`config.mk`:
```
export PLATFORM = asap7
export DESIGN_NAME = flipdot_sampler
export DESIGN_NICKNAME = d
export VERILOG_FILES = /design/src/rtl/flipdot_sampler_pkg.sv /design/src/rtl/flipdot_cell_sampler.sv /design/src/rtl/flipdot_sampler.sv
export SDC_FILE = /design/constraint.sdc
export NUM_CORES = 2
export LEC_CHECK = 0
export ABC_AREA = 1
export ABC_CLOCK_PERIOD_IN_PS = 570
export BUFFER_PORTS_ARGS = -buffer_cell BUFx4_ASAP7_75t_R
export CORE_MARGIN = 2
export CORE_UTILIZATION = 55
export CORNER = BC
export CTS_BUF_LIST = BUFx4_ASAP7_75t_R
export CTS_CLUSTER_DIAMETER = 40
export DETAILED_ROUTE_END_ITERATION = 6
export PLACE_DENSITY = 0.73
export SLEW_MARGIN = 20
export SYNTH_ARGS = -nofsm -noshare
export SYNTH_HDL_FRONTEND = slang
export SYNTH_SLANG_ARGS = --single-unit
```
`constraint.sdc`:
```
# times in ps, capacitances in fF
create_clock -name CLK -period 570 [get_ports CLK]
set_input_delay 28.5 -clock CLK [delete_from_list [all_inputs] [get_ports CLK]]
set_output_delay 28.5 -clock CLK [all_outputs]
set_load 5 [all_outputs]
```
`src/rtl/flipdot_sampler_pkg.sv`:
```
// Shared flipdot geometry defaults (same values as the window counter stage) and FSM state type.
package flipdot_sampler_pkg;

    localparam int FD_COLS  = 28;
    localparam int FD_ROWS  = 14;
    localparam int FD_H_OFF = 224;
    localparam int FD_V_OFF = 112;
    localparam int FD_PIX_W = 8;

    typedef enum logic {
        ST_IDLE = 1'b0,
        ST_SEND = 1'b1
    } fsm_state_t;

endpackage

```
`src/rtl/flipdot_cell_sampler.sv`:
```
// Tracks X/Y position inside the capture window and latches one thresholded luma bit per cell centre.
// Shadow bit updates one cycle after the sampled pixel; no backpressure (free-running pixel stream).
module flipdot_cell_sampler
    import flipdot_sampler_pkg::*;
#(
    parameter int COLS  = FD_COLS,
    parameter int ROWS  = FD_ROWS,
    parameter int H_OFF = FD_H_OFF,
    parameter int V_OFF = FD_V_OFF,
    parameter int PIX_W = FD_PIX_W
) (
    input  logic                   CLK,
    input  logic                   RESET_N,
    input  logic                   activ_c,
    input  logic                   activ_rise,
    input  logic                   activ_fall,
    input  logic                   vs_rise,
    input  logic [PIX_W-1:0]       luma,
    input  logic [PIX_W-1:0]       thresh,
    output logic [ROWS*COLS-1:0]   shadow
);

    localparam logic [31:0] CW      = 32'(H_OFF / COLS);
    localparam logic [31:0] CH      = 32'(V_OFF / ROWS);
    localparam logic [31:0] CW_HALF = CW / 32'd2;
    localparam logic [31:0] CH_HALF = CH / 32'd2;
    localparam logic [31:0] COLS_U  = 32'(COLS);
    localparam logic [31:0] ROWS_U  = 32'(ROWS);
    localparam logic [31:0] H_OFF_U = 32'(H_OFF);
    localparam logic [31:0] V_OFF_U = 32'(V_OFF);
    localparam int          IW      = $clog2(ROWS * COLS);

    logic [31:0]   x_loc;
    logic [31:0]   y_loc;
    logic [31:0]   x_cur;
    logic [31:0]   col;
    logic [31:0]   row;
    logic          hit;
    logic [IW-1:0] widx;

    // x_cur is the pixel index on this line, already zero on the first active pixel
    always_comb begin
        x_cur = activ_rise ? 32'd0 : x_loc;
        col   = x_cur / CW;
        row   = y_loc / CH;
        hit   = activ_c
              && ((x_cur % CW) == CW_HALF)
              && ((y_loc % CH) == CH_HALF)
              && (col < COLS_U)
              && (row < ROWS_U);
        widx  = IW'(row * COLS_U + col);
    end

    always_ff @(posedge CLK) begin
        if (!RESET_N) begin
            x_loc  <= '0;
            y_loc  <= '0;
            shadow <= '0;
        end else begin
            // counters stop at the window edge so an overlong line never aliases onto column 0
            if (activ_c)
                x_loc <= (x_cur < H_OFF_U) ? x_cur + 32'd1 : x_cur;
            if (vs_rise)
                y_loc <= '0;
            else if (activ_fall && (y_loc < V_OFF_U))
                y_loc <= y_loc + 32'd1;
            if (hit)
                shadow[widx] <= (luma >= thresh);
        end
    end

endmodule

```
`src/rtl/flipdot_sampler.sv`:
```
// Samples video into a flipdot dot map and streams it out one row word per handshake.
// Rows start the cycle after VS rises; ROW_READY low stalls with row held; VS during SEND drops the frame.
module flipdot_sampler
    import flipdot_sampler_pkg::*;
#(
    parameter int COLS  = FD_COLS,
    parameter int ROWS  = FD_ROWS,
    parameter int H_OFF = FD_H_OFF,
    parameter int V_OFF = FD_V_OFF,
    parameter int PIX_W = FD_PIX_W
) (
    input  logic             CLK,
    input  logic             RESET_N,
    input  logic             VS,
    input  logic             ACTIV_C,
    input  logic [PIX_W-1:0] LUMA,
    input  logic [PIX_W-1:0] THRESH,
    input  logic             ROW_READY,
    output logic             ROW_VALID,
    output logic [3:0]       ROW_IDX,
    output logic [COLS-1:0]  ROW_DATA,
    output logic             FRAME_DROP
);

    localparam logic [3:0] LAST_ROW = 4'(ROWS - 1);

    fsm_state_t                        state;
    fsm_state_t                        state_nxt;
    logic [3:0]                        ptr;
    logic [3:0]                        ptr_nxt;
    logic                              load_buf;
    logic                              drop_nxt;
    logic                              vs_q;
    logic                              activ_q;
    logic                              vs_rise;
    logic                              activ_rise;
    logic                              activ_fall;
    logic [ROWS*COLS-1:0]              shadow;
    logic [ROWS-1:0][COLS-1:0]         out_buf;

    assign vs_rise    = VS & ~vs_q;
    assign activ_rise = ACTIV_C & ~activ_q;
    assign activ_fall = ~ACTIV_C & activ_q;

    flipdot_cell_sampler #(
        .COLS  (COLS),
        .ROWS  (ROWS),
        .H_OFF (H_OFF),
        .V_OFF (V_OFF),
        .PIX_W (PIX_W)
    ) u_cell_sampler (
        .CLK        (CLK),
        .RESET_N    (RESET_N),
        .activ_c    (ACTIV_C),
        .activ_rise (activ_rise),
        .activ_fall (activ_fall),
        .vs_rise    (vs_rise),
        .luma       (LUMA),
        .thresh     (THRESH),
        .shadow     (shadow)
    );

    always_ff @(posedge CLK) begin
        if (!RESET_N)
            state <= ST_IDLE;
        else
            state <= state_nxt;
    end

    always_comb begin
        state_nxt = state;
        ptr_nxt   = ptr;
        load_buf  = 1'b0;
        drop_nxt  = 1'b0;
        case (state)
            ST_IDLE: begin
                if (vs_rise) begin
                    load_buf  = 1'b1;
                    ptr_nxt   = '0;
                    state_nxt = ST_SEND;
                end
            end
            ST_SEND: begin
                // a new frame arriving mid-transfer is discarded; the buffer keeps the frame being sent
                drop_nxt = vs_rise;
                if (ROW_READY) begin
                    if (ptr == LAST_ROW) begin
                        ptr_nxt   = '0;
                        state_nxt = ST_IDLE;
                    end else begin
                        ptr_nxt = ptr + 4'd1;
                    end
                end
            end
            default: state_nxt = ST_IDLE;
        endcase
    end

    always_ff @(posedge CLK) begin
        if (!RESET_N) begin
            ptr        <= '0;
            vs_q       <= 1'b0;
            activ_q    <= 1'b0;
            FRAME_DROP <= 1'b0;
            out_buf    <= '0;
        end else begin
            ptr        <= ptr_nxt;
            vs_q       <= VS;
            activ_q    <= ACTIV_C;
            FRAME_DROP <= drop_nxt;
            if (load_buf)
                out_buf <= shadow;
        end
    end

    assign ROW_VALID = (state == ST_SEND);
    assign ROW_IDX   = ptr;
    assign ROW_DATA  = (state == ST_SEND) ? out_buf[ptr] : '0;

endmodule

```
# ---- Word level (Yosys, flattened, before mapping)
# Cells that the tools add are included.
dict set report op_classes {
  add_sub_neg 4
  n_mul 1
  n_lt_le_gt_ge 8
  eq_ne 5
  muxes 17
  n_bitwise 8
  n_reduce_logical 9
}
# cell n
set ops {}
lappend ops {{bitwise mux 392 bit} 1}
lappend ops {{binary-select mux 28 bit (select 4 bit)} 1}
lappend ops {{adder 32 x 1 -> 32 bit, second input constant} 2}
lappend ops {{two-way mux 32 bit} 2}
lappend ops {{two-way mux 28 bit} 2}
lappend ops {{< comparator 32 x 7 -> 1 bit, second input constant} 1}
lappend ops {{< comparator 32 x 8 -> 1 bit, second input constant} 1}
lappend ops {{< comparator 29 x 4 -> 1 bit, second input constant} 1}
lappend ops {{< comparator 29 x 5 -> 1 bit, second input constant} 1}
lappend ops {{multiplier 29 x 3 -> 7 bit, second input constant} 1}
lappend ops {{two-way mux 4 bit} 3}
lappend ops {{< comparator 9 x 10 -> 1 bit, second input constant} 1}
lappend ops {{adder 9 bit} 1}
lappend ops {{demux 1 bit (select 9 bit)} 1}
lappend ops {{greater-or-equal comparator 9 x 1 -> 1 bit, second input constant} 1}
lappend ops {{greater-or-equal comparator 8 bit} 1}
lappend ops {{one-hot mux 4 bit (2 select lines)} 1}
lappend ops {{== test 3 bit, second input constant} 2}
lappend ops {{logical AND 1 bit} 6}
lappend ops {{< comparator 4 x 5 -> 1 bit, second input constant} 1}
lappend ops {{two-way mux 1 bit} 5}
lappend ops {{inverter 1 bit} 5}
lappend ops {{adder 4 x 1 -> 4 bit, second input constant} 1}
lappend ops {{== test 4 bit, second input constant} 1}
lappend ops {{5 further kinds} 9}
dict set report totals {
  reg_bits 856
  input_bits 21
  output_inout_bits 34
  elab_cells 74
}

# ---- Depth between registers and ports, before layout
dict set report depth {
  word_depth 9
  mapped_depth 20
  mapped_depth_nobuf 18
}

# ---- Hierarchy
# From an unflattened synthesis, not the netlist that was laid out.
dict set report unflattened {
  cells_unflattened 4974
  hier_area_um2 658.243
}
# module n_inst cells_per_inst area_each_um2 seq_area_each_um2
set by_module_without_submodules {}
lappend by_module_without_submodules {flipdot_cell_sampler 1 2629 354.819 132.970}
lappend by_module_without_submodules {flipdot_sampler 1 2345 303.424 116.640}

# ---- Worst setup path after synthesis
# No wires, ideal clock.
dict set report synth_timing {
  kind {reg2reg}
  startpoint {register activ_q}
  endpoint {register u_cell_sampler.shadow[199]}
  setup_ps 13.9
  arrival_time_ps 398.7
  required_time_ps 556.1
  slack_ps 157.4
  stages_incl_launch_ff 20
  path_buffers 2
  synth_period_minus_slack_ps 412.6
  cell_sequence {DFFHQNx1 > BUFx3 > NAND2x2 > INVx2 > NOR2x2 > FAx1 > MAJx2 > NAND2x1 > NAND2x1 > FAx1 > INVx1 > FAx1 > INVx1 > AOI21x1 > NAND2x2 > NOR2x2 > INVx4 > BUFx4f > OAI21x1 > AOI21x1}
}
dict set report synth_between {
  elab_chain_cells 9
  word_cells_on_any_way 16
  cone_classes {1 x add/sub; 3 x order compare; 1 x eq/ne; 4 x mux; 2 x bitwise; 5 x reduce/logical}
}
# element line_no
set synth_lines {}
lappend synth_lines {{start: declaration} flipdot_sampler.sv:34} ;# logic activ_q;
lappend synth_lines {{start signal: assignment} flipdot_sampler.sv:103} ;# activ_q <= 1'b0;
lappend synth_lines {{start signal: assignment} flipdot_sampler.sv:109} ;# activ_q <= ACTIV_C;
lappend synth_lines {{inverter 1 bit *} flipdot_sampler.sv:42} ;# assign activ_rise = ACTIV_C & ~activ_q;
lappend synth_lines {{bitwise AND 1 bit *} flipdot_sampler.sv:42}
lappend synth_lines {{two-way mux 32 bit *} flipdot_cell_sampler.sv:43} ;# x_cur = activ_rise ? 32'd0 : x_loc;
lappend synth_lines {{adder 9 bit} flipdot_cell_sampler.sv:51} ;# widx = IW'(row * COLS_U + col);
lappend synth_lines {{< comparator 9 x 10 -> 1 bit or greater-or-equal comparator 9 x 1 -> 1 bit (tied branches)} flipdot_cell_sampler.sv:68} ;# shadow[widx] <= (luma >= thresh);
lappend synth_lines {{logical AND 1 bit (implied by the code)} flipdot_cell_sampler.sv:68}
lappend synth_lines {{two-way mux 1 bit (implied by the code)} flipdot_cell_sampler.sv:68}
lappend synth_lines {{demux 1 bit (select 9 bit)} flipdot_cell_sampler.sv:68}
lappend synth_lines {{bitwise mux 392 bit} flipdot_cell_sampler.sv:68}
lappend synth_lines {{end signal: indexed assignment} flipdot_cell_sampler.sv:68}
lappend synth_lines {{end: declaration} flipdot_cell_sampler.sv:20} ;# output logic [ROWS*COLS-1:0] shadow
# Every way passes the cells marked *; elsewhere a longest branch is shown, timed or not.
# A chain may end at the register's enable or synchronous reset.

# ---- Worst setup path in the final report
dict set report layout_timing {
  startpoint {register ptr[0] (netlist: ROW_IDX[0])}
  endpoint {output port ROW_DATA[26]}
}
dict set report layout_between {
  elab_chain_cells 3
}
# element line_no
set layout_lines {}
lappend layout_lines {{start: declaration} flipdot_sampler.sv:29} ;# logic [3:0] ptr;
lappend layout_lines {{start signal: assignment} flipdot_sampler.sv:107} ;# ptr <= ptr_nxt;
lappend layout_lines {{binary-select mux 28 bit (select 4 bit)} flipdot_sampler.sv:118} ;# assign ROW_DATA = (state == ST_SEND) ? out_buf[ptr] : '0;
lappend layout_lines {{two-way mux 28 bit (implied by the code)} flipdot_sampler.sv:118}
lappend layout_lines {{two-way mux 28 bit} flipdot_sampler.sv:118}
lappend layout_lines {{end: declaration} flipdot_sampler.sv:21} ;# output logic [COLS-1:0] ROW_DATA,
# No other way between the ends. The select of a mux whose other input is x is not followed.

==> flow_summary.json <==
{
  "sequentialPowerShare": 0.496,
  "post-synth-top-count-cell": "DFFHQNx1",
  "synth.cell_area_um2": 646,
  "postSynthCellCount": 4806,
  "final_core_util": 0.567,
  "ys_ff_latch": 856,
  "routed-via-count": 44200,
  "setup_total_negative_slack_ps": 0,
  "design.die.area_um2": 1460,
  "cts_num_sinks": 856,
  "cts-root-to-sink-buffers": 3,
  "netlist.top_cell.by_area": "DFFHQNx1",
  "postSynth.topFlopCell": "DFFHQNx1",
  "wl_per_cell_um": 3.21,
  "worstHoldStart": "RESET_N",
  "outcome": "finished, final reports clean",
  "count_of_h_tree_levels_built_during_cts": 4,
  "switchingPower_w": 0.00132,
  "m2_routed_wirelength_after_detailed_routing_mm": 5.77,
  "power.share.switching": 0.270,
  "max-slew-margin-rel": 0.00560,
  "route.detailed.vias_per_inst": 8.67,
  "routability_congestion": 0.575,
  "worstPathRequired_ps": 542,
  "r2r_setup_slack_ps": 51,
  "max_slew.worst_pin.slew_ps": 318,
  "async_flop_share": 0,
  "grt_pass1_vias": 37900,
  "whs_ps": 12.8,
  "drtAntennaViolNets": 0,
  "layout-drive-gt1-share": 0.230,
  "std_cell_rows": 126,
  "timing.critical_path.fanout_max": 64,
  "port-buffer-count": 54,
  "ys_warn_count": 1,
  "globalRouteTotalUtil": 0.130,
  "dr_wl_m3_mm": 8.09,
  "internal_power_w": 0.00358,
  "maxClockFrequency_mhz": 1830,
  "power_frac_clock": 0.360,
  "finalCritPeriodShare": 0.957,
  "insertedDiodeCount": 0,
  "wl_m4_mm": 2.19,
  "finClkSkew_ps": 7.03,
  "maxCapViolations": 0,
  "area.growth.synth_to_final_pct": 2.07,
  "timing_worst_setup_path_type": "flop to primary output",
  "total_area_of_multi_input_combinational_cells_um2": 326,
  "drt_iter0_markers": 869,
  "layout.area.seq_um2": 250,
  "rsz0062_at_grt": "false",
  "proportion_of_synthesized_chip_area_in_sequential_cells": 0.386,
  "worstHoldPathType": "input port to flop",
  "cts_repair_resize_count": 0,
  "syn_avg_cell_area_um2": 0.134,
  "post_synth_num_cell_types": 40,
  "post_cts_setup_repair_bufs": 0,
  "totalWireLength_mm": 16.4,
  "vdd_ir_drop_max_mv": 2.05,
  "yosys.area.top_type_share": 0.386,
  "startpoint_type": "flop",
  "post-layout-total-power_w": 0.00490,
  "finalNetCount": 4730,
  "fin_crit_ps": 546,
  "hold_path_end": "out_buf[116]$_SDFFE_PN0P_",
  "post-route-drc-count": 0,
  "detailedRoute.firstPassIterationCount": 4,
  "hpwl_mm": 9.68,
  "timing.rr.end": "u_cell_sampler.shadow[37]$_SDFFE_PN0P_",
  "grt_max_degree": 125,
  "ff2ff_path_depth": 16,
  "die_width_um": 38.3,
  "timing_hold_violations_final": 0,
  "cts_inserted_buffers": 150,
  "hold_path_stages": 4,
  "regToRegStartpoint": "u_cell_sampler.y_loc[3]$_SDFFE_PP0P_",
  "p_comb_frac": 0.144,
  "place_worst_setup_slack_ps": 55.8,
  "tritoncts": "built",
  "clk_root_buffer_cell": "BUFx4",
  "maxUsedRoutingLayer": "M6",
  "fin_ws_ps": 24.5,
  "placeableCoreArea_um2": 1160,
  "post_cts_clock_slew_at_the_launch_and_capture_registers_of_the_worst_setup_and_hold_paths_ps": 13,
  "post_synth_main_area_contributors": "DFFHQNx1 (39%), AOI21x1 (11%), NAND3x1 (10%)",
  "timing.final.max_slew_violations": 0,
  "ios": 55,
  "setup_viol_count_final": 0,
  "globalRouteOverflowTotal": 0,
  "die_h_um": 38.3,
  "floorplan.initialDensity": 0.556,
  "power_density_nw_per_um2": 7430,
  "power_leakage_nw": 400,
  "worst_skew_pair.late_latency_ps": 92,
  "syn-num-nets": 4835,
  "cp.arrival_ps": 517,
  "grt_pass1_wl_mm": 23.7,
  "synthTopCellsByCount": "DFFHQNx1 (856), INVx1 (698), AOI21x1 (614), OA21x2 (518), AO21x1 (416)",
  "timing.critical_path.to_type": "primary output",
  "fill_cells": 5781
}
[worst max path at each step]
stage                             from                                       to  cells past startpoint
2_1_floorplan       activ_q$_SDFF_PN0_  u_cell_sampler.shadow[199]$_SDFFE_PN0P_                     19
6_report       ROW_IDX[0]$_SDFFE_PN0P_                             ROW_DATA[26]                      8
3_3_place_gp                   ACTIV_C   u_cell_sampler.shadow[33]$_SDFFE_PN0P_                     17
3_5_place_dp                   ACTIV_C   u_cell_sampler.shadow[37]$_SDFFE_PN0P_                     17
5_1_grt        ROW_IDX[0]$_SDFFE_PN0P_                             ROW_DATA[26]                      8
4_1_cts        ROW_IDX[0]$_SDFFE_PN0P_                             ROW_DATA[26]                      8
[state kept, by name, indices dropped and copies added (netlist names)]
name	flops
ROW_VALID	1
u_cell_sampler.shadow	392
FRAME_DROP	1
vs_q	1
ROW_IDX	4
u_cell_sampler.y_loc	32
u_cell_sampler.x_loc	32
out_buf	392
activ_q	1
[final cells by class]
class | count | area share
tap | 316 | 0.0140
sequential | 856 | 0.379
multi-input combinational | 2795 | 0.494
clock buffer | 216 | 0.0334
timing repair buffer | 171 | 0.0275
inverter | 727 | 0.0498
clock inverter | 24 | 0.00241
[power groups by stage]
stage	logic [W]	registers, W	clock network, W
global placement	0.000681	0.00250	0
floorplan	0.000598	0.00250	0
global route	0.000724	0.00243	0.00184
finish	0.000704	0.00243	0.00177
CTS	0.000689	0.00243	0.00176
detailed placement	0.000685	0.00250	0
[repair_timing]
action / CTS / global route
setup endpoints to repair: 0 / 0
hold endpoints to repair: 55 / 0
hold buffers: 16 / 0
[layout by cell type (no fill, tap or decap), types with 2 or more instances in the layout]
master      n
DFFHQNx1  855
INVx1     693
AOI21x1   614
OA21x2    518
AO21x1    416
OAI21x1   409
NAND3x1   403
BUFx4     270
NOR2x1     74
BUFx3      68
NAND2x1    61
NOR2x2     48
AND2x2     46
AND3x1     39
AOI22x1    39
BUFx6f     28
AO221x1    25
INVx2      23
INVx3      18
AO22x1     17
INVx4      17
BUFx2      16
AOI211x1   15
AO32x1     14
NAND3x2    14
XOR2x2      9
FAx1        8
NAND2x2     7
OR2x2       4
XNOR2x2     3
BUFx16f     3
OA22x2      2
OR4x1       2
NOR3x1      2
[metal layers]
metal	track usage	vias up
M1	-	15800
M2	0.305	24800
M3	0.269	3368
M4	0.0371	305
M5	0.0212	6
M6	0.00133	0
M7	0	-
[stage by stage]
step / instance area (µm²) / std cells
final: 659 / 5105
after global routing: 659 / 5105
after CTS: 658 / 5102
after detailed placement: 634 / 4846
after global placement: 633 / 4844
after floorplan: 646 / 4806
[cell families after synthesis]
| kind of cell | Yosys count | share of synthesized area |
|---|---|---|
| AO/OA/AOI/OAI | 2071 | 0.348 |
| buffers and inverters | 1155 | 0.109 |
| flip-flops | 856 | 0.386 |
| AND/OR/NAND/NOR | 703 | 0.150 |
| XOR/XNOR | 12 | 0.00298 |
| adder cells (fa/ha/maj) | 9 | 0.00273 |
[worst max-delay path, stage by stage, from the launching register on]
cell and delay (ps):
DFFHQNx2 47, INVx3 48, NOR2x2 95, INVx1 88, OA21x2 33, OA21x2 18
AO32x1 23, AOI21x1 9, BUFx4 27
Note: power is estimated with default switching activity, not from simulation.
